Note: the PDK is modified. The flow below ran on IHP SG13G2 with a modified .lib file, in which the cells' delays, pin capacitances and power were randomly rescaled. The results are therefore not those of the original IHP SG13G2. The other PDK files (.lef, .gds, wire RC) are unchanged.

`src/rtl/bk_pkg.sv`:
```
// Shared definitions for the BK-family sequencers that wrap the 16-bit
// Brent-Kung adder: the slice width and the common three-state FSM type.
package bk_pkg;

  localparam int SLICE_W = 16;

  typedef enum logic [1:0] {
    IDLE = 2'd0,
    RUN  = 2'd1,
    DONE = 2'd2
  } state_t;

endpackage

```
`src/rtl/bk_multiword_add_seq_bk_adder.sv`:
```
// BK_Adder: combinational 16-bit Brent-Kung parallel-prefix adder.
// Ports:
//   s    out 16  sum a + b + cin (mod 2^16)
//   cout out 1   carry out of bit 15
//   a    in  16  operand A
//   b    in  16  operand B
//   cin  in  1   carry in
module BK_Adder (
  output logic [15:0] s,
  output logic        cout,
  input  logic [15:0] a,
  input  logic [15:0] b,
  input  logic        cin
);

  logic [15:0] p;
  logic [15:0] gg;   // group generate, ends as prefix G[0..i]
  logic [15:0] pp;   // group propagate matching gg
  logic [16:0] c;

  assign p = a ^ b;

  // The prefix tree is evaluated in place. Within one level the nodes that
  // are written are never read, so the in-place update equals a layered net.
  always_comb begin
    pp = p;
    gg = a & b;
    // Fold cin into bit 0 so every gg[i] becomes the true carry into bit i+1.
    gg[0] = gg[0] | (p[0] & cin);

    // Up-sweep: nodes 2^(l+1)-1 (mod 2^(l+1)) absorb the span below them.
    for (int l = 0; l < 4; l++) begin
      for (int i = (2 << l) - 1; i < 16; i += (2 << l)) begin
        gg[i] = gg[i] | (pp[i] & gg[i - (1 << l)]);
        pp[i] = pp[i] & pp[i - (1 << l)];
      end
    end

    // Down-sweep: fill the remaining nodes from the completed spans.
    for (int l = 2; l >= 0; l--) begin
      for (int i = (3 << l) - 1; i < 16; i += (2 << l)) begin
        gg[i] = gg[i] | (pp[i] & gg[i - (1 << l)]);
        pp[i] = pp[i] & pp[i - (1 << l)];
      end
    end
  end

  assign c    = {gg, cin};
  assign s    = p ^ c[15:0];
  assign cout = c[16];

endmodule

```
`src/rtl/bk_multiword_add_seq.sv`:
```
// bk_multiword_add_seq: adds or subtracts two WORDS*16-bit operands one
// 16-bit slice per clock (LSB slice first) through a single BK_Adder, with
// the carry registered between slices.
// Ports:
//   clk, rst_n          clock (rising edge), synchronous active-low reset
//   in_valid/in_ready   operand handshake (in_ready high only in IDLE)
//   in_a, in_b          W-bit operands
//   in_cin              carry-in for add mode
//   in_sub              1: A-B, 0: A+B+cin
//   out_valid/out_ready result handshake
//   out_sum             W-bit result
//   out_cout            carry out of MSB (sub: 1 = no borrow)
//   out_ovf             two's-complement overflow
//   busy                high in RUN or DONE
module bk_multiword_add_seq
  import bk_pkg::*;
#(
  parameter int WORDS = 4
) (
  input  logic                   clk,
  input  logic                   rst_n,
  input  logic                   in_valid,
  output logic                   in_ready,
  input  logic [SLICE_W*WORDS-1:0] in_a,
  input  logic [SLICE_W*WORDS-1:0] in_b,
  input  logic                   in_cin,
  input  logic                   in_sub,
  output logic                   out_valid,
  input  logic                   out_ready,
  output logic [SLICE_W*WORDS-1:0] out_sum,
  output logic                   out_cout,
  output logic                   out_ovf,
  output logic                   busy
);

  localparam int W     = SLICE_W * WORDS;
  localparam int IDX_W = (WORDS > 1) ? $clog2(WORDS) : 1;
  localparam logic [IDX_W-1:0] LAST_IDX = IDX_W'(WORDS - 1);

  state_t             state;
  logic [W-1:0]       a_q;
  logic [W-1:0]       b_q;     // already inverted in subtract mode
  logic               carry;
  logic [IDX_W-1:0]   idx;

  logic [SLICE_W-1:0] slice_a;
  logic [SLICE_W-1:0] slice_b;
  logic [SLICE_W-1:0] slice_s;
  logic               slice_cout;

  assign slice_a = a_q[SLICE_W*idx +: SLICE_W];
  assign slice_b = b_q[SLICE_W*idx +: SLICE_W];

  BK_Adder u_bk_adder (
    .s    (slice_s),
    .cout (slice_cout),
    .a    (slice_a),
    .b    (slice_b),
    .cin  (carry)
  );

  assign in_ready = (state == IDLE);
  assign busy     = (state != IDLE);

  // NOTE: every register here uses <= so all of them update together from
  // the values present before the edge; blocking = would let later lines
  // see half-updated state and break the slice/carry pipeline.
  always_ff @(posedge clk) begin
    if (!rst_n) begin
      state     <= IDLE;
      idx       <= '0;
      carry     <= 1'b0;
      a_q       <= '0;
      b_q       <= '0;
      out_sum   <= '0;
      out_cout  <= 1'b0;
      out_ovf   <= 1'b0;
      out_valid <= 1'b0;
    end else begin
      unique case (state)
        IDLE: begin
          if (in_valid) begin
            a_q     <= in_a;
            b_q     <= in_sub ? ~in_b : in_b;
            carry   <= in_sub ? 1'b1 : in_cin;
            idx     <= '0;
            out_sum <= '0;
            state   <= RUN;
          end
        end
        RUN: begin
          out_sum[SLICE_W*idx +: SLICE_W] <= slice_s;
          carry <= slice_cout;
          if (idx == LAST_IDX) begin
            out_cout  <= slice_cout;
            // Carry into the MSB is recovered from the final slice's sum bit.
            out_ovf   <= slice_s[SLICE_W-1] ^ slice_a[SLICE_W-1]
                       ^ slice_b[SLICE_W-1] ^ slice_cout;
            out_valid <= 1'b1;
            state     <= DONE;
          end else begin
            idx <= idx + 1'b1;
          end
        end
        DONE: begin
          if (out_ready) begin
            out_valid <= 1'b0;
            state     <= IDLE;
          end
        end
        default: state <= IDLE;
      endcase
    end
  end

endmodule

```
`config.mk`:
```
export PLATFORM = ihp-sg13g2
export DESIGN_NAME = bk_multiword_add_seq
export DESIGN_NICKNAME = d
export VERILOG_FILES = /design/src/rtl/bk_pkg.sv /design/src/rtl/bk_multiword_add_seq_bk_adder.sv /design/src/rtl/bk_multiword_add_seq.sv
export SDC_FILE = /design/constraint.sdc
export NUM_CORES = 1
export LEC_CHECK = 0
export ABC_AREA = 1
export BUFFER_PORTS_ARGS = -buffer_cell sg13g2_buf_2
export CAP_MARGIN = 10
export CORE_ASPECT_RATIO = 1.5
export CORE_MARGIN = 20
export CORE_UTILIZATION = 56
export CTS_CLUSTER_SIZE = 6
export DETAILED_ROUTE_END_ITERATION = 6
export GPL_TIMING_DRIVEN = 0
export LIB_FILES = /design/modified/sg13g2_stdcell_typ_1p20V_25C.lib
export PLACE_DENSITY = 0.84
export SYNTH_ARGS = -nofsm -noshare
export SYNTH_HDL_FRONTEND = slang
export SYNTH_SLANG_ARGS = --single-unit
```
`constraint.sdc`:
```
create_clock -name clk -period 2.7 [get_ports clk]
set_input_delay 0 -clock clk [delete_from_list [all_inputs] [get_ports clk]]
set_output_delay 0 -clock clk [all_outputs]
set_load 0.03 [all_outputs]
```
`ihp-sg13g2_excerpts/config.mk`:
```
# Excerpt of ihp-sg13g2/config.mk
# The design's config.mk overrides what is set with ?=.
export DONT_USE_CELLS += \
sg13g2_lgcp_1 \
sg13g2_sighold \
sg13g2_slgcp_1 \
sg13g2_dfrbp_2
export IO_PLACER_V ?= Metal2
export IO_PLACER_H ?= Metal3
export MIN_ROUTING_LAYER    ?= Metal2
export MAX_ROUTING_LAYER    ?= Metal5
```
`ihp-sg13g2_excerpts/tech.lef`:
```
# Excerpt of ihp-sg13g2/lef/sg13g2_tech.lef
LAYER Metal2
  TYPE ROUTING ;
  DIRECTION VERTICAL ;
  PITCH 0.48 ;
  WIDTH 0.20 ;
END Metal2
LAYER Metal3
  TYPE ROUTING ;
  DIRECTION HORIZONTAL ;
  PITCH 0.42 ;
  WIDTH 0.20 ;
END Metal3
LAYER Metal4
  TYPE ROUTING ;
  DIRECTION VERTICAL ;
  PITCH 0.48 ;
  WIDTH 0.20 ;
END Metal4
LAYER Metal5
  TYPE ROUTING ;
  DIRECTION HORIZONTAL ;
  PITCH 0.42 ;
  WIDTH 0.20 ;
END Metal5
# Excerpt of ihp-sg13g2/lef/sg13g2_stdcell.lef
SITE CoreSite
  CLASS CORE ;
  SIZE 0.48 BY 3.78 ;
END CoreSite
```
`ihp-sg13g2_excerpts/setRC.tcl`:
```
# Excerpt of ihp-sg13g2/setRC.tcl
# Resistance in kohm and capacitance in pF, per um of wire. Final timing uses extracted values instead.
set_layer_rc -layer Metal2 -resistance 2.53519E-03 -capacitance 1.69121E-04
set_layer_rc -layer Metal3 -resistance 1.54329E-03 -capacitance 1.82832E-04
set_layer_rc -layer Metal4 -resistance 6.31424E-04 -capacitance 1.66454E-04
set_layer_rc -layer Metal5 -resistance 6.84051E-04 -capacitance 8.57431E-05
set_wire_rc -signal -resistance 2.07259E-03 -capacitance 1.73072E-04
set_wire_rc -clock -resistance 2.48603E-03 -capacitance 1.44812E-04
```
`ihp-sg13g2_excerpts/modified/cells.lib`:
```
/* modified .lib: these are not the original PDK's values */
/* Excerpt of the modified library that the flow read. Cells: for some kinds of gate, the type with
   the most instances after synthesis of the first run. It also covers part of the worst setup path
   after layout of the first run. Some of that path's arcs have their delay table, with only the
   index points near the path's slews and loads. Where several tables fit an arc's edges, the
   slowest sets its delay; tables that set no delay on this path are left out. Further tables are
   examples, with their first few index points only. Everything else is left out. */
/* /design/modified/sg13g2_stdcell_typ_1p20V_25C.lib (modified) */
library (sg13g2_stdcell_typ_1p20V_25C) {
  delay_model : table_lookup;
  capacitive_load_unit (1,pf);
  leakage_power_unit : "1pW";
  time_unit : "1ns";
  voltage_unit : "1V";
  nom_voltage : 1.2;
  power_lut_template (POWER_7x7ds1) {
    variable_1 : input_transition_time;
    variable_2 : total_output_net_capacitance;
  }
  lu_table_template (TIMING_DELAY_7x7ds1) {
    variable_1 : input_net_transition;
    variable_2 : total_output_net_capacitance;
  }
  power_lut_template (passive_POWER_7x1ds1) {
    variable_1 : input_transition_time;
  }
  cell (sg13g2_a21oi_1) {
    area : 9.072;
    cell_leakage_power : 149.965;
    pin (Y) {
      direction : "output";
      function : "!((A1*A2)+B1)";
    }
    pin (A1) {
      direction : "input";
      capacitance : 0.00277281;
      rise_capacitance : 0.00274705;
      fall_capacitance : 0.00279857;
    }
    pin (A2) {
      direction : "input";
      capacitance : 0.00280553;
      rise_capacitance : 0.00284815;
      fall_capacitance : 0.00276291;
    }
    pin (B1) {
      direction : "input";
      capacitance : 0.00264803;
      rise_capacitance : 0.0027129;
      fall_capacitance : 0.00258317;
    }
  }
  cell (sg13g2_a22oi_1) {
    area : 10.8486;
    pin (Y) {
      direction : "output";
      function : "!((A1*A2)+(B1*B2))";
      timing () {
        related_pin : "A1";
        timing_sense : negative_unate;
        timing_type : combinational;
        when : "(A2 * B1)";
        cell_fall (TIMING_DELAY_7x7ds1) {
          index_1 ("0.0966, 0.174");
          index_2 ("0.0234, 0.039");
          values ( \
            "0.174441, 0.236454", \
            "0.210354, 0.275489" \
          );
        }
      }
    }
    pin (A1) {
      direction : "input";
      capacitance : 0.00285532;
      rise_capacitance : 0.00283412;
      fall_capacitance : 0.00287652;
    }
    pin (A2) {
      direction : "input";
      capacitance : 0.00284803;
      rise_capacitance : 0.0028953;
      fall_capacitance : 0.00280078;
    }
    pin (B1) {
      direction : "input";
      capacitance : 0.00279484;
      rise_capacitance : 0.00292105;
      fall_capacitance : 0.00266864;
    }
    pin (B2) {
      direction : "input";
      capacitance : 0.00277416;
      rise_capacitance : 0.00283249;
      fall_capacitance : 0.00271584;
    }
  }
  cell (sg13g2_and2_1) {
    area : 9.072;
    cell_leakage_power : 144.491;
    pin (X) {
      direction : "output";
      function : "(A*B)";
      timing () {
        related_pin : "A";
        timing_sense : positive_unate;
        timing_type : combinational;
        cell_rise (TIMING_DELAY_7x7ds1) {
          index_1 ("0.0186, 0.0966, 0.174");
          index_2 ("0.001, 0.0234");
          values ( \
            "0.0689494, 0.140485", \
            "0.102427, 0.174975", \
            "0.124395, 0.197803" \
          );
        }
      }
    }
    pin (A) {
      direction : "input";
      capacitance : 0.00256799;
      rise_capacitance : 0.00256981;
      fall_capacitance : 0.00256615;
    }
    pin (B) {
      direction : "input";
      capacitance : 0.00256148;
      rise_capacitance : 0.00261539;
      fall_capacitance : 0.00250757;
    }
  }
  cell (sg13g2_buf_1) {
    area : 7.2576;
    cell_leakage_power : 145.618;
    pin (X) {
      direction : "output";
      function : "A";
    }
    pin (A) {
      direction : "input";
      capacitance : 0.00212759;
      rise_capacitance : 0.00215517;
      fall_capacitance : 0.00210001;
    }
  }
  cell (sg13g2_buf_4) {
    area : 14.5152;
    pin (X) {
      direction : "output";
      function : "A";
      timing () {
        related_pin : "A";
        timing_sense : positive_unate;
        timing_type : combinational;
        cell_rise (TIMING_DELAY_7x7ds1) {
          index_1 ("0.0186, 0.0966, 0.174");
          index_2 ("0.001, 0.0936");
          values ( \
            "0.0970819, 0.200667", \
            "0.15421, 0.259415", \
            "0.194635, 0.303228" \
          );
        }
      }
    }
    pin (A) {
      direction : "input";
      capacitance : 0.00348002;
      rise_capacitance : 0.00362765;
      fall_capacitance : 0.0033324;
    }
  }
  cell (sg13g2_dfrbpq_1) {
    area : 48.9888;
    cell_leakage_power : 1046.56;
    pin (Q) {
      direction : "output";
      function : "IQ";
      timing () {
        related_pin : "CLK";
        timing_sense : non_unate;
        timing_type : rising_edge;
        cell_fall (TIMING_DELAY_7x7ds1) {
          index_1 ("0.0186, 0.0966, 0.174");
          index_2 ("0.001, 0.0234");
          values ( \
            "0.177428, 0.240486", \
            "0.220678, 0.283881", \
            "0.249754, 0.312923" \
          );
        }
      }
    }
    pin (CLK) {
      direction : "input";
      capacitance : 0.00218805;
      rise_capacitance : 0.00234579;
      fall_capacitance : 0.00200402;
      internal_power () {
        rise_power (passive_POWER_7x1ds1) {
          index_1 ("0.0186, 0.0966, 0.174");
          values ( \
            "0.012041, 0.0116199, 0.0116487" \
          );
        }
      }
    }
    pin (D) {
      direction : "input";
      capacitance : 0.0011215;
      rise_capacitance : 0.00111353;
      fall_capacitance : 0.00112948;
    }
    pin (RESET_B) {
      direction : "input";
      capacitance : 0.00401846;
      rise_capacitance : 0.00402631;
      fall_capacitance : 0.00401192;
    }
    ff (IQ,IQN) {
      clear : "RESET_B'";
      clocked_on : "CLK";
      next_state : "D";
    }
  }
  cell (sg13g2_inv_1) {
    area : 5.4432;
    cell_leakage_power : 127.266;
    pin (Y) {
      direction : "output";
      function : "!(A)";
      timing () {
        related_pin : "A";
        timing_sense : negative_unate;
        timing_type : combinational;
        cell_rise (TIMING_DELAY_7x7ds1) {
          index_1 ("0.0186, 0.0966, 0.174");
          index_2 ("0.001, 0.0234");
          values ( \
            "0.0215929, 0.0891417", \
            "0.0418251, 0.133748", \
            "0.0519323, 0.169082" \
          );
        }
      }
    }
    pin (A) {
      direction : "input";
      capacitance : 0.00295347;
      rise_capacitance : 0.00300678;
      fall_capacitance : 0.00290018;
    }
  }
  cell (sg13g2_nand2_1) {
    area : 7.2576;
    cell_leakage_power : 116.994;
    pin (Y) {
      direction : "output";
      function : "!(A*B)";
    }
    pin (A) {
      direction : "input";
      capacitance : 0.00253962;
      rise_capacitance : 0.00257632;
      fall_capacitance : 0.00250291;
    }
    pin (B) {
      direction : "input";
      capacitance : 0.00262075;
      rise_capacitance : 0.00272451;
      fall_capacitance : 0.00251698;
    }
  }
  cell (sg13g2_nand2_2) {
    area : 10.8864;
    pin (Y) {
      direction : "output";
      function : "!(A*B)";
      timing () {
        related_pin : "B";
        timing_sense : negative_unate;
        timing_type : combinational;
        cell_fall (TIMING_DELAY_7x7ds1) {
          index_1 ("0.0966, 0.174, 0.3294");
          index_2 ("0.001, 0.0468, 0.078");
          values ( \
            "0.0470315, 0.139525, 0.194636", \
            "0.0579956, 0.165396, 0.223004", \
            "0.0716989, 0.207871, 0.272393" \
          );
        }
      }
    }
    pin (A) {
      direction : "input";
      capacitance : 0.00492063;
      rise_capacitance : 0.00500211;
      fall_capacitance : 0.00483915;
    }
    pin (B) {
      direction : "input";
      capacitance : 0.00502755;
      rise_capacitance : 0.00523803;
      fall_capacitance : 0.00481708;
    }
  }
  cell (sg13g2_nor2_1) {
    area : 7.2576;
    cell_leakage_power : 138.482;
    pin (Y) {
      direction : "output";
      function : "!(A+B)";
      timing () {
        related_pin : "A";
        timing_sense : negative_unate;
        timing_type : combinational;
        cell_fall (TIMING_DELAY_7x7ds1) {
          index_1 ("0.174, 0.3294");
          index_2 ("0.001, 0.0234");
          values ( \
            "0.0552057, 0.131675", \
            "0.0719534, 0.176001" \
          );
        }
      }
      internal_power () {
        related_pin : "B";
        rise_power (POWER_7x7ds1) {
          index_1 ("0.0186, 0.0966");
          index_2 ("0.001, 0.0234");
          values ( \
            "0.00145998, 0.00173305", \
            "0.00140546, 0.0015675" \
          );
        }
      }
    }
    pin (A) {
      direction : "input";
      capacitance : 0.00228051;
      rise_capacitance : 0.00225914;
      fall_capacitance : 0.00230189;
    }
    pin (B) {
      direction : "input";
      capacitance : 0.00218929;
      rise_capacitance : 0.00224458;
      fall_capacitance : 0.00213401;
    }
  }
  cell (sg13g2_o21ai_1) {
    area : 9.072;
    cell_leakage_power : 195.026;
    pin (Y) {
      direction : "output";
      function : "!((A1+A2)*B1)";
      timing () {
        related_pin : "B1";
        timing_sense : negative_unate;
        timing_type : combinational;
        when : "(!A1 * A2)";
        cell_rise (TIMING_DELAY_7x7ds1) {
          index_1 ("0.0966, 0.174, 0.3294");
          index_2 ("0.0234, 0.039");
          values ( \
            "0.163454, 0.222756", \
            "0.20363, 0.267789", \
            "0.268149, 0.346245" \
          );
        }
      }
    }
    pin (A1) {
      direction : "input";
      capacitance : 0.0028321;
      rise_capacitance : 0.00290991;
      fall_capacitance : 0.00275429;
    }
    pin (A2) {
      direction : "input";
      capacitance : 0.0028061;
      rise_capacitance : 0.00296313;
      fall_capacitance : 0.00264907;
    }
    pin (B1) {
      direction : "input";
      capacitance : 0.00269609;
      rise_capacitance : 0.00277168;
      fall_capacitance : 0.0026205;
    }
  }
  cell (sg13g2_or2_1) {
    area : 9.072;
    cell_leakage_power : 204.513;
    pin (X) {
      direction : "output";
      function : "(A+B)";
      timing () {
        related_pin : "A";
        timing_sense : positive_unate;
        timing_type : combinational;
        cell_rise (TIMING_DELAY_7x7ds1) {
          index_1 ("0.0186, 0.0966");
          index_2 ("0.001, 0.0234, 0.039");
          values ( \
            "0.0417114, 0.0905323, 0.122673", \
            "0.0692125, 0.118421, 0.1506" \
          );
        }
      }
    }
    pin (A) {
      direction : "input";
      capacitance : 0.001975;
      rise_capacitance : 0.00196744;
      fall_capacitance : 0.00198255;
    }
    pin (B) {
      direction : "input";
      capacitance : 0.0018377;
      rise_capacitance : 0.00187917;
      fall_capacitance : 0.00179622;
    }
  }
  cell (sg13g2_tiehi) {
    area : 7.2576;
    cell_leakage_power : 76.6473;
    pin (L_HI) {
      direction : "output";
      function : "1";
    }
  }
  cell (sg13g2_xor2_1) {
    area : 14.5152;
    cell_leakage_power : 195.906;
    pin (X) {
      direction : "output";
      function : "(A^B)";
      timing () {
        related_pin : "B";
        timing_sense : positive_unate;
        timing_type : combinational;
        when : "!A";
        cell_rise (TIMING_DELAY_7x7ds1) {
          index_1 ("0.0186, 0.0966, 0.174, 0.3294");
          index_2 ("0.001, 0.0234");
          values ( \
            "0.100311, 0.272485", \
            "0.142276, 0.31736", \
            "0.170807, 0.345993", \
            "0.212931, 0.388548" \
          );
        }
      }
      internal_power () {
        related_pin : "B";
        rise_power (POWER_7x7ds1) {
          index_1 ("0.0186, 0.0966");
          index_2 ("0.001, 0.0234");
          values ( \
            "0.00786684, 0.00740331", \
            "0.00709535, 0.0070339" \
          );
        }
      }
    }
    pin (A) {
      direction : "input";
      capacitance : 0.0063198;
      rise_capacitance : 0.00639502;
      fall_capacitance : 0.00624457;
    }
    pin (B) {
      direction : "input";
      capacitance : 0.00564917;
      rise_capacitance : 0.00573845;
      fall_capacitance : 0.0055599;
    }
  }
}
```
The following results are with the modified .lib, not the original.
The excerpt's cells in the synthesized netlist of the first run
instances and area
  cell type         count  total area (µm²)
  nor2_1            236    1712.8
  dfrbpq_1          200    9797.8
  a21oi_1           104    943.5
  o21ai_1           99     898.1
  inv_1             96     522.5
  xor2_1            85     1233.8
  buf_1             79     573.4
  a22oi_1           69     748.6
  nand2_1           49     355.6
  nand2_2           17     185.1
  and2_1            11     99.8
  or2_1             9      81.6
  buf_4             1      14.5
  tiehi             1      7.3
  other types (13)  131    1378.9
  all cells         1187   18553.3

Cell delays on the worst setup path of the routed design of the first run
With extracted wires. A load is pins plus wire; the timer also models wire resistance, so a delay can differ from the table's value at that load.

start of the path
  kind = register to register
  launch clock arrival = 0.5268 ns

arc by arc
  cell type  timing arc  edges         wire delay to the input (ns)  input transition (ns)  load (pF)  cell delay (ns)
  dfrbpq_1   CLK to Q    rise to fall  0.0000                        0.0445                 0.0086     0.2132
  buf_8      A to X      fall to fall  0.0001                        0.0406                 0.0474     0.1226
  nor2_2     B to Y      fall to rise  0.0009                        0.0447                 0.0196     0.0816
  buf_8      A to X      rise to rise  0.0002                        0.0826                 0.0230     0.1310
  buf_4      A to X      rise to rise  0.0001                        0.0375                 0.0606     0.1774
  buf_2      A to X      rise to rise  0.0002                        0.1028                 0.0334     0.1994
  buf_4      A to X      rise to rise  0.0005                        0.1076                 0.0593     0.2257
  a22oi_1    A1 to Y     rise to fall  0.0022                        0.1034                 0.0246     0.1822
  o21ai_1    B1 to Y     fall to rise  0.0008                        0.1580                 0.0257     0.2044
  xor2_1     B to X      rise to rise  0.0009                        0.3109                 0.0133     0.3041
  nand2_2    B to Y      rise to fall  0.0001                        0.2064                 0.0070     0.0756
  nand2_2    A to Y      fall to rise  0.0001                        0.0436                 0.0102     0.0337
  nand2_2    A to Y      rise to fall  0.0002                        0.0356                 0.0076     0.0389
  nand3_1    A to Y      fall to rise  0.0000                        0.0434                 0.0071     0.0427
  nand3_1    A to Y      rise to fall  0.0000                        0.0401                 0.0107     0.0912
  nand2_1    B to Y      fall to rise  0.0001                        0.0966                 0.0065     0.0591
  xor2_1     B to X      rise to rise  0.0000                        0.0430                 0.0186     0.2492
  nor2_1     A to Y      rise to fall  0.0003                        0.2358                 0.0033     0.0708
  a21oi_1    B1 to Y     fall to rise  0.0000                        0.0478                 0.0039     0.0691
  nor2_1     B to Y      rise to fall  0.0000                        0.0710                 0.0014     0.0312

end of the path
  arrival time = 3.1370 ns
  data required time = 3.0834 ns
  path slack = -0.0536 ns

The following results are with the modified .lib, not the original.
==> metrics.json, run 1 <==
{
  "status": {"value": "complete, but fails checks"},
  "violations": {"value": "fanout limit, setup timing"},
  "antenna_cells": {"value": 0},
  "layout-drive-gt1-share": {"value": 17.4, "unit": "%"},
  "worst_skew_pair.late_latency": {"value": 0.53, "unit": "ns"},
  "critPathSlowestCell": {"value": "xor2_1"},
  "dp_hpwl": {"value": 40.1, "unit": "mm"},
  "hold_viol_final": {"value": 0},
  "synth.top_cells.by_count": {"value": "nor2_1 (236), dfrbpq_1 (200), a21oi_1 (104), o21ai_1 (99), inv_1 (96)"},
  "worst_setup_path_class": {"value": "reg -> reg"},
  "synth.mux.area_fraction": {"value": 0, "unit": "%"},
  "cp_cell_sequence": {"value": "buf_8 > nor2_2 > buf_8 > buf_4 > buf_2 > buf_4 > a22oi_1 > o21ai_1 > xor2_1 > nand2_2 > nand2_2 > nand2_2 > nand3_1 > nand3_1 > nand2_1 > xor2_1 > nor2_1 > a21oi_1 > nor2_1"},
  "crit_path_max_fanout": {"value": 8},
  "reg2reg_depth": {"value": 19},
  "yosys.area_share.xor_xnor": {"value": 6.73, "unit": "%"},
  "timing.critical_path.arrival": {"value": 3.14, "unit": "ns"},
  "worstMarginPinSlew": {"value": 0.428, "unit": "ns"},
  "routed-wl-metal4": {"value": 11.1, "unit": "mm"},
  "finalSetupViolations": {"value": 10},
  "simple_logic_cell_fraction_of_the_synthesized_area": {"value": 18.2, "unit": "%"},
  "largest_family_of_logic_cells_by_synthesized_area": {"value": "simple AND/OR/NAND/NOR gates"},
  "cp_top_family": {"value": "buffers and inverters"},
  "placedInstanceArea": {"value": 0.0224, "unit": "sq mm"},
  "top_layer_used": {"value": "Metal5"},
  "cts_buffer_depth": {"value": 3},
  "critPathMaxStageDelay": {"value": 0.30, "unit": "ns"},
  "final_period_minus_worst_setup_slack": {"value": 2.75, "unit": "ns"},
  "fp-row-count": {"value": 58},
  "ff_latch_area": {"value": 0.00980, "unit": "sq mm"},
  "first_global_vias": {"value": 10900},
  "nWellTaps": {"value": 0},
  "area_growth_synth_to_finish": {"value": 44.5, "unit": "%"},
  "rsz0062_at_grt": {"value": "yes"},
  "post_drt_via_cell_ratio": {"value": 6.30},
  "pre_cts_slack": {"value": -0.717, "unit": "ns"},
  "max-slew-margin-rel": {"value": 82.9, "unit": "%"},
  "core": {"value": 0.0325, "unit": "sq mm"},
  "postSynthAreaPerCell": {"value": 15.6, "unit": "sq um"},
  "type_of_the_worst_min_delay_path": {"value": "in -> reg"},
  "clock_tree.root_cell": {"value": "buf_8"},
  "route.final.wire_length": {"value": 62.4, "unit": "mm"},
  "vdd_drop_max": {"value": 6.69, "unit": "mV"},
  "gp_routability_congestion": {"value": 0.551},
  "floorplan.initialDensity": {"value": 57.1, "unit": "%"},
  "synthTopCellsByArea": {"value": "dfrbpq_1 (53%), nor2_1 (9.2%), xor2_1 (6.7%)"},
  "max_clock_freq": {"value": 0.363, "unit": "GHz"},
  "post-route-period-util": {"value": 102, "unit": "%"},
  "post-route-worst-setup-slack": {"value": -0.0536, "unit": "ns"},
  "drt_first_pass_iters": {"value": 5},
  "fanout_violations": {"value": 1},
  "drt_drc_violations_left": {"value": 0},
  "launch_instance_of_the_worst_register_to_register_path": {"value": "idx[0]"},
  "fp.dieW": {"value": 189, "unit": "um"},
  "path_buf_inv": {"value": 5},
  "synthesis.area": {"value": 0.0186, "unit": "sq mm"},
  "grt_max_degree": {"value": 17},
  "most_common_cell_in_the_synthesized_netlist": {"value": "nor2_1"},
  "drt-metal2-wl": {"value": 28.6, "unit": "mm"},
  "grt_remaining_overflow": {"value": 0},
  "path_common_cell": {"value": "nand2_2"},
  "critical_path_depth": {"value": 19},
  "pin_count": {"value": 203},
  "fillCellCount": {"value": 1081},
  "dr_wl_metal3": {"value": 22.6, "unit": "mm"},
  "ys_ff_latch": {"value": 200},
  "cts_num_sinks": {"value": 200},
  "routed_wire_length_per_instance": {"value": 33.1, "unit": "um"},
  "postSynthCellCount": {"value": 1187},
  "share_of_the_yosys_chip_area_belonging_to_registers": {"value": 52.8, "unit": "%"},
  "min_delay_path_depth": {"value": 4},
  "worst_ep_required_time": {"value": 3.08, "unit": "ns"},
  "maxCapViolations": {"value": 0},
  "power.leakage": {"value": 0.888, "unit": "uW"},
  "dp.cells": {"value": 1666},
  "synth-compound-area-share": {"value": 14.9, "unit": "%"},
  "gr-usage-all-layers": {"value": 15.5, "unit": "%"},
  "route.vias.total": {"value": 11900},
  "place.port_buffers": {"value": 200},
  "die_area": {"value": 0.0496, "unit": "sq mm"},
  "grt_antenna_before_repair": {"value": 0},
  "wire_length_of_the_first_global_routing_pass": {"value": 84.6, "unit": "mm"},
  "hold_path_start": {"value": "rst_n"},
  "p_per_area": {"value": 322, "unit": "mW/mm^2"},
  "antenna_violating_nets_post_route": {"value": 0},
  "die_height": {"value": 263, "unit": "um"},
  "final_nets": {"value": 2015},
  "ys_types": {"value": 27},
  "ctsHtreeMaxLevel": {"value": 5},
  "clkSlewWorstSetupHoldPaths": {"value": 0.04, "unit": "ns"},
  "synth.top_cell.area_share": {"value": 52.8, "unit": "%"},
  "cp-end-kind": {"value": "register"},
  "ys.warnings.count": {"value": 1},
  "final_area": {"value": 0.0268, "unit": "sq mm"},
  "number_of_cts_inserted_buffers": {"value": 49},
  "instances_no_fill": {"value": 1887},
  "skew": {"value": 0.0127, "unit": "ns"},
  "clock_tree_from_tritoncts": {"value": "built"},
  "synth_largest_area_cell": {"value": "dfrbpq_1"},
  "total_power": {"value": 8640, "unit": "uW"},
  "first_iter_violations": {"value": 1445},
  "startpoint_type": {"value": "register"},
  "timing_max_transition_violations_final": {"value": 0},
  "startpoint": {"value": "idx[0]"},
  "multiInputGateArea": {"value": 0.00746, "unit": "sq mm"},
  "synth_flop_cell": {"value": "dfrbpq_1"}
}
[power breakdown]
group / internal, uW / switching (uW) / total, uW
combinational: 460 / 651 / 1110
sequential: 4610 / 75.7 / 4680
clock: 1950 / 899 / 2850
[metal layers]
metal | track usage, % | vias to the layer above
Metal5 | 0 | -
Metal2 | 40.2 | 5499
Metal3 | 19.6 | 1083
Metal4 | 5.21 | 24
Metal1 | - | 5276
[tightest hold or removal path, delay by kind of cell]
family                 cells  cell delay [ns]
and+or+nand+nor            1             0.06
buffers and inverters      3             0.53
[sequential cells by signal, indices dropped and copies added (netlist names)]
signal     count
out_cout       1
out_sum       64
out_valid      1
a_q           64
b_q           64
out_ovf        1
state          2
carry          1
idx            2
[timing repair]
action | 4_1_cts | 5_1_grt
setup buffers | 3 | 15
resized for setup | 20 | 39
endpoints found under the setup margin | 53 | 48
pin swaps | 3 | 21
endpoints found under the hold margin | 131 | 0
hold buffers | 146 | 0
[cells in the final DEF, fill, tap and decap left out, types with 20 or more instances in the layout]
cell,n
a21oi_1,103
a22oi_1,69
buf_1,156
buf_16,20
buf_2,218
buf_8,43
dfrbpq_1,199
dlygate4sd3_1,146
inv_1,96
nand2_1,41
nand2_2,25
nor2_1,231
nor3_1,69
o21ai_1,99
tiehi,200
xor2_1,85
[metrics by stage]
stage	hold WS [ns]	setup TNS, ns	util (%)
3_5_place_dp	0.193	-21.62	68.9
4_1_cts	0.0419	0	81.3
3_3_place_gp	0.193	0	67.1
2_1_floorplan	0.102	0	-
6_report	0.0976	-0.278	82.4
5_1_grt	0.0865	-4.23	82.4
[worst paths after layout]
| check | slack, ns | endpoint |
|---|---|---|
| setup reg to reg | -0.05 | out_sum[13] |
| hold reg to reg | 0.32 | out_sum[45] |
| hold / removal | 0.1 | b_q[5] |
| setup / recovery | -0.05 | out_sum[13] |
[layout make-up]
type,instances,share of cell area (%)
tie cells,200,5.41
inverters,99,2.04
multi-input cells,796,27.8
flip-flops and latches,200,36.6
repair buffers,445,19.1
clock buffers,57,5.88
plain buffers,90,3.19
[cells by family after synthesis]
logic type | after synthesis
other | 1
AND/OR/NAND/NOR | 426
AO/OA/AOI/OAI | 284
buffers and inverters | 190
XOR/XNOR | 86
flip-flops | 200
(Power assumes the default switching activity.)
==> inputs of run 2 (changes only) <==
PLACE_DENSITY = 0.82   (was 0.84)
The following results are with the modified .lib, not the original.
==> metrics.json, run 2 (same netlist as run 1, synthesis figures left out) <==
{
  "total_power": {"value": 8610, "unit": "uW", "change": "-0.34%"},
  "grt_antenna_before_repair": {"value": 0, "change": "unchanged"},
  "worstMarginPinSlew": {"value": 0.438, "unit": "ns", "change": "+0.00937 ns"},
  "wire_length_of_the_first_global_routing_pass": {"value": 82.8, "unit": "mm", "change": "-2.1%"},
  "clkSlewWorstSetupHoldPaths": {"value": 0.04, "unit": "ns", "change": "about the same"},
  "top_layer_used": {"value": "Metal5"},
  "final_cell_mix": {"value": "nor2_1 (232), buf_2 (223), dfrbpq_1 (200), tiehi (200), buf_1 (158)"},
  "timing.critical_path.arrival": {"value": 3.17, "unit": "ns", "change": "+0.03 ns"},
  "finalSetupViolations": {"value": 13, "change": "+3"},
  "worst_setup_path_class": {"value": "reg -> reg"},
  "drt-metal2-wl": {"value": 27.7, "unit": "mm", "change": "-3.1%"},
  "clock_tree.root_cell": {"value": "buf_8"},
  "grt_max_degree": {"value": 17, "change": "unchanged"},
  "antenna_violating_nets_post_route": {"value": 0, "change": "unchanged"},
  "path_common_cell": {"value": "nand2_2"},
  "vdd_drop_max": {"value": 8.66, "unit": "mV", "change": "+29%"},
  "gp_routability_congestion": {"value": 0.548, "change": "-0.44%"},
  "route.final.wire_length": {"value": 59.9, "unit": "mm", "change": "-4.0%"},
  "fillCellCount": {"value": 1110, "change": "+2.7%"},
  "first_iter_violations": {"value": 1291, "change": "-11%"},
  "grt_remaining_overflow": {"value": 0, "change": "unchanged"},
  "place.port_buffers": {"value": 200, "change": "unchanged"},
  "nWellTaps": {"value": 0, "change": "unchanged"},
  "pin_count": {"value": 203, "change": "unchanged"},
  "hold_viol_final": {"value": 0, "change": "unchanged"},
  "setup_tns": {"value": -0.428, "unit": "ns", "change": "-0.149 ns"},
  "clock_tree_from_tritoncts": {"value": "built"},
  "worst_skew_pair.late_latency": {"value": 0.54, "unit": "ns", "change": "about the same"},
  "number_of_cts_inserted_buffers": {"value": 49, "change": "unchanged"},
  "fp.dieW": {"value": 189, "unit": "um", "change": "unchanged"},
  "max_clock_freq": {"value": 0.360, "unit": "GHz", "change": "-0.86%"},
  "floorplan.initialDensity": {"value": 57.1, "unit": "%", "change": "unchanged"},
  "top_regs": {"value": "a_q x64, b_q x64, out_sum x64"},
  "p_per_area": {"value": 322, "unit": "mW/mm^2", "change": "about the same"},
  "die_height": {"value": 263, "unit": "um", "change": "unchanged"},
  "gr-usage-all-layers": {"value": 15.1, "unit": "%", "change": "-0.36 points"},
  "skew": {"value": 0.0206, "unit": "ns", "change": "+0.00789 ns"},
  "final_area": {"value": 0.0267, "unit": "sq mm", "change": "-0.30%"},
  "maxCapViolations": {"value": 0, "change": "unchanged"},
  "routed-wl-metal4": {"value": 10.1, "unit": "mm", "change": "-8.6%"},
  "fanout_violations": {"value": 1, "change": "unchanged"},
  "cp-end-kind": {"value": "register"},
  "most_common_cell_after_layout_fill_and_taps_aside": {"value": "nor2_1"},
  "max-slew-margin-rel": {"value": 82.6, "unit": "%", "change": "-0.37 points"},
  "type_of_the_worst_min_delay_path": {"value": "in -> reg"},
  "final_nets": {"value": 2016, "change": "+0.050%"},
  "rsz0062_at_grt": {"value": "yes"},
  "post-route-period-util": {"value": 103, "unit": "%", "change": "+0.89 points"},
  "placedInstanceArea": {"value": 0.0224, "unit": "sq mm", "change": "about the same"},
  "area_growth_synth_to_finish": {"value": 44.0, "unit": "%"},
  "violations": {"value": "fanout limit, setup timing"},
  "layout-drive-gt1-share": {"value": 17.2, "unit": "%", "change": "-0.27 points"},
  "dp.cells": {"value": 1667, "change": "+0.060%"},
  "crit_path_max_fanout": {"value": 8, "change": "unchanged"},
  "core": {"value": 0.0325, "unit": "sq mm", "change": "unchanged"},
  "worst_ep_required_time": {"value": 3.09, "unit": "ns", "change": "about the same"},
  "fp-row-count": {"value": 58, "change": "unchanged"},
  "dp_hpwl": {"value": 39.7, "unit": "mm", "change": "-1.0%"},
  "antenna_cells": {"value": 0, "change": "unchanged"},
  "post-route-worst-setup-slack": {"value": -0.0775, "unit": "ns", "change": "-0.0239 ns"},
  "ctsHtreeMaxLevel": {"value": 5, "change": "unchanged"},
  "drt_drc_violations_left": {"value": 0, "change": "unchanged"},
  "routed_wire_length_per_instance": {"value": 31.7, "unit": "um", "change": "-4.1%"},
  "critPathSlowestCell": {"value": "dfrbpq_1"},
  "finalHoldWorstSlack": {"value": 0.111, "unit": "ns", "change": "+0.0137 ns"},
  "drt_first_pass_iters": {"value": 7, "change": "+2"},
  "instances_no_fill": {"value": 1888, "change": "+0.053%"},
  "cts_buffer_depth": {"value": 3, "change": "unchanged"},
  "critPathMaxStageDelay": {"value": 0.25, "unit": "ns", "change": "-0.05 ns"},
  "die_area": {"value": 0.0496, "unit": "sq mm", "change": "unchanged"},
  "cts_num_sinks": {"value": 200, "change": "unchanged"},
  "power.leakage": {"value": 0.891, "unit": "uW", "change": "+0.31%"},
  "first_global_vias": {"value": 11000, "change": "+0.96%"},
  "status": {"value": "complete, but fails checks"},
  "post_drt_via_cell_ratio": {"value": 6.08, "change": "-3.5%"},
  "final_period_minus_worst_setup_slack": {"value": 2.78, "unit": "ns", "change": "+0.0239 ns"},
  "timing_max_transition_violations_final": {"value": 0, "change": "unchanged"},
  "startpoint_type": {"value": "register"},
  "route.vias.total": {"value": 11500, "change": "-3.5%"},
  "dr_wl_metal3": {"value": 21.9, "unit": "mm", "change": "-3.2%"}
}
run 2: changes by cell type in the layout (fill, tap and decap cells not counted), sizes merged:
cell | before | now
buf | 446 | 450
dlygate4sd3 | 146 | 143
run 2: final timing paths:
check	from	endpoint	slack [ns]	cells after the start
worst max-delay path	idx[1]	out_sum[15]	-0.08	37
worst min-delay path	in_sub	b_q[15]	0.11	6
worst max register to register	idx[1]	out_sum[15]	-0.08	37
worst min register to register	b_q[24]	b_q[24]	0.32	2
run 2: routing by layer:
metal	track usage, %	vias up
Metal3	19.6	942
Metal2	38.7	5218
Metal5	0	-
Metal4	5.08	33
Metal1	-	5277
run 2: final cells by class:
class                           count  area (sq um)  share of cell area (%)
Clock buffer                       57          1580                    5.90
Timing Repair Buffer              447          5090                    19.0
Tie cell                          200          1450                    5.43
Buffer                             89           822                    3.08
Inverter                           99           548                    2.05
Multi-Input combinational cell    796          7440                    27.8
Sequential cell                   200          9800                    36.7
run 2: stage by stage:
step | setup slack (ns) | utilization, %
5_1_grt | -0.188 | 82.2
3_3_place_gp | 0.286 | 67.1
6_report | -0.0775 | 82.2
2_1_floorplan | 0.644 | -
3_5_place_dp | -0.702 | 68.9
4_1_cts | 0.00254 | 81.2
run 2: worst max-delay path: cells and delay by family (launching register included):
family                 cells  cell delay (ns)
and+or+nand+nor           35             2.05
buffers and inverters      2             0.34
DFF                        1             0.25
run 2: timing repair:
item | CTS | global route
setup buffers | 5 | 18
gates resized for setup | 19 | 28
hold buffers | 143 | 0
pin swaps | 3 | 16
endpoints found under the setup margin | 53 | 83
hold endpoints to repair | 131 | 0
run 2: where the power goes:
part	switching (uW)	internal [uW]	total, uW
Combinational	646	468	1110
Clock	872	1950	2820
Sequential	70.9	4610	4680
==> inputs of run 3 (changes only) <==
CELL_PAD_IN_SITES_DETAIL_PLACEMENT = 0   (was unset)
CELL_PAD_IN_SITES_GLOBAL_PLACEMENT = 2   (was unset)
CORE_UTILIZATION = 36   (was 56)
PLACE_DENSITY = unset   (was 0.82)
PLACE_DENSITY_LB_ADDON = 0.1   (was unset)
The following results are with the modified .lib, not the original.
==> metrics.json, run 3 (same netlist as run 1, synthesis figures left out) <==
{
  "dp_hpwl": {"value": 43.6, "unit": "mm", "change": "+10%"},
  "max_clock_freq": {"value": 0.378, "unit": "GHz", "change": "+5.1%"},
  "route.vias.total": {"value": 10000, "change": "-13%"},
  "startpoint_type": {"value": "register"},
  "violations": {"value": "fanout limit"},
  "dr_wl_metal3": {"value": 22.8, "unit": "mm", "change": "+4.4%"},
  "final_cell_mix": {"value": "nor2_1 (226), buf_2 (221), dfrbpq_1 (200), tiehi (200), buf_1 (156)"},
  "gp_routability_congestion": {"value": 0.523, "change": "-4.5%"},
  "fanout_violations": {"value": 1, "change": "unchanged"},
  "worst_ep_required_time": {"value": 3.12, "unit": "ns", "change": "+0.03 ns"},
  "top_layer_used": {"value": "Metal5"},
  "final_nets": {"value": 2016, "change": "unchanged"},
  "die_height": {"value": 318, "unit": "um", "change": "+21%"},
  "critPathMaxStageDelay": {"value": 0.21, "unit": "ns", "change": "-0.04 ns"},
  "antenna_violating_nets_post_route": {"value": 0, "change": "unchanged"},
  "cp-end-kind": {"value": "register"},
  "worstMarginPinSlew": {"value": 0.569, "unit": "ns", "change": "+0.131 ns"},
  "placedInstanceArea": {"value": 0.0224, "unit": "sq mm", "change": "about the same"},
  "die_area": {"value": 0.0717, "unit": "sq mm", "change": "+45%"},
  "finalHoldWorstSlack": {"value": 0.159, "unit": "ns", "change": "+0.0477 ns"},
  "worst_setup_path_class": {"value": "reg -> reg"},
  "skew": {"value": 0.00999, "unit": "ns", "change": "-0.0106 ns"},
  "critPathSlowestCell": {"value": "dfrbpq_1"},
  "reg2reg_depth": {"value": 31, "change": "-16%"},
  "finalSetupViolations": {"value": 0, "change": "-13"},
  "max-slew-margin-rel": {"value": 77.3, "unit": "%", "change": "-5.2 points"},
  "cts_buffer_depth": {"value": 3, "change": "unchanged"},
  "worst_skew_pair.late_latency": {"value": 0.55, "unit": "ns", "change": "about the same"},
  "first_global_vias": {"value": 10300, "change": "-6.9%"},
  "area_growth_synth_to_finish": {"value": 44.5, "unit": "%"},
  "status": {"value": "complete, but fails checks"},
  "grt_max_degree": {"value": 17, "change": "unchanged"},
  "min_delay_path_depth": {"value": 4, "change": "-2"},
  "floorplan.initialDensity": {"value": 36.9, "unit": "%", "change": "-20 points"},
  "grt_remaining_overflow": {"value": 0, "change": "unchanged"},
  "place.port_buffers": {"value": 200, "change": "unchanged"},
  "number_of_cts_inserted_buffers": {"value": 49, "change": "unchanged"},
  "route.final.wire_length": {"value": 54.8, "unit": "mm", "change": "-8.5%"},
  "cts_num_sinks": {"value": 200, "change": "unchanged"},
  "timing.critical_path.arrival": {"value": 3.06, "unit": "ns", "change": "-0.11 ns"},
  "wire_length_of_the_first_global_routing_pass": {"value": 78.4, "unit": "mm", "change": "-5.4%"},
  "maxCapViolations": {"value": 0, "change": "unchanged"},
  "routed-wl-metal4": {"value": 1.50, "unit": "mm", "change": "-85%"},
  "fp.dieW": {"value": 225, "unit": "um", "change": "+19%"},
  "timing_max_transition_violations_final": {"value": 0, "change": "unchanged"},
  "grt_antenna_before_repair": {"value": 0, "change": "unchanged"},
  "p_per_area": {"value": 319, "unit": "mW/mm^2", "change": "-1.0%"},
  "hold_viol_final": {"value": 0, "change": "unchanged"},
  "most_common_cell_after_layout_fill_and_taps_aside": {"value": "nor2_1"},
  "clock_tree.root_cell": {"value": "buf_8"},
  "antenna_cells": {"value": 0, "change": "unchanged"},
  "post_drt_via_cell_ratio": {"value": 5.30, "change": "-13%"},
  "drt_drc_violations_left": {"value": 0, "change": "unchanged"},
  "core": {"value": 0.0503, "unit": "sq mm", "change": "+55%"},
  "rsz0062_at_grt": {"value": "yes"},
  "nWellTaps": {"value": 0, "change": "unchanged"},
  "vdd_drop_max": {"value": 5.74, "unit": "mV", "change": "-34%"},
  "clock_tree_from_tritoncts": {"value": "built"},
  "post-route-period-util": {"value": 97.9, "unit": "%", "change": "-5.0 points"},
  "pin_count": {"value": 203, "change": "unchanged"},
  "first_iter_violations": {"value": 470, "change": "-64%"},
  "type_of_the_worst_min_delay_path": {"value": "in -> reg"},
  "drt-metal2-wl": {"value": 30.5, "unit": "mm", "change": "+9.9%"},
  "drt_first_pass_iters": {"value": 5, "change": "-2"},
  "fp-row-count": {"value": 72, "change": "+24%"},
  "final_period_minus_worst_setup_slack": {"value": 2.64, "unit": "ns", "change": "-0.135 ns"},
  "routed_wire_length_per_instance": {"value": 29.0, "unit": "um", "change": "-8.5%"},
  "ctsHtreeMaxLevel": {"value": 5, "change": "unchanged"},
  "top_regs": {"value": "a_q x64, b_q x64, out_sum x64"},
  "crit_path_max_fanout": {"value": 8, "change": "unchanged"},
  "power.leakage": {"value": 2.24, "unit": "uW", "change": "+150%"},
  "path_common_cell": {"value": "nand2_2"},
  "clkSlewWorstSetupHoldPaths": {"value": 0.04, "unit": "ns", "change": "about the same"},
  "layout-drive-gt1-share": {"value": 17.8, "unit": "%", "change": "+0.64 points"},
  "gr-usage-all-layers": {"value": 10.0, "unit": "%", "change": "-5.1 points"},
  "final_area": {"value": 0.0268, "unit": "sq mm", "change": "+0.33%"}
}
-- run 3: critical path, delay by kind of cell, from the launching register on --
kind / cells / cell delay [ns]
XOR/XNOR: 2 / 0.33
AO/OA/AOI/OAI: 4 / 0.34
flip-flops: 1 / 0.21
buffers and inverters: 7 / 0.89
AND/OR/NAND/NOR: 18 / 0.75
-- run 3: worst paths after layout --
check | startpoint | slack (ns) | endpoint
max reg2reg | idx[0] | 0.06 | out_sum[45]
min reg2reg | b_q[62] | 0.32 | b_q[62]
min | in_a[15] | 0.16 | a_q[15]
max | idx[0] | 0.06 | out_sum[45]
-- run 3: report_power, final --
group          switching [uW]  total (uW)  internal (uW)
clock                     849        2800           1950
combinational             605        1080            472
sequential               62.5        4670           4610
total                    1520        8550           7030
-- run 3: layer usage --
layer	vias up	track usage [%]
Metal5	-	0
Metal4	5	0.0604
Metal3	187	14.8
Metal2	4546	26.6
Metal1	5272	-
-- run 3: what timing repair did --
item                                   4_1_cts  5_1_grt
hold buffers                               143        0
setup endpoints to repair                   61       73
pin swaps                                    4       10
endpoints found under the hold margin      131        0
gates resized for setup                     30       33
setup buffers                                9       13
-- run 3: area by class of cell --
class	instances	area, sq um
clock buffers	57	1580
flip-flops and latches	200	9800
tie cells	200	1450
fillers	2932	23500
inverters	99	548
multi-input cells	796	7490
plain buffers	90	829
repair buffers	446	5120
-- run 3: through the flow --
step | utilization, % | cells | worst slack (ns) | setup TNS, ns | total power [uW]
2_1_floorplan | - | 1386 | 0.644 | 0 | 5170
3_3_place_gp | 43.4 | 1586 | 0.0534 | 0 | 5530
3_5_place_dp | 44.5 | 1665 | -0.908 | -32.37 | 5580
4_1_cts | 52.7 | 1873 | 0.0213 | 0 | 8540
5_1_grt | 53.3 | 1888 | -0.119 | -0.998 | 8830
6_report | 53.3 | 1888 | 0.0574 | 0 | 8550
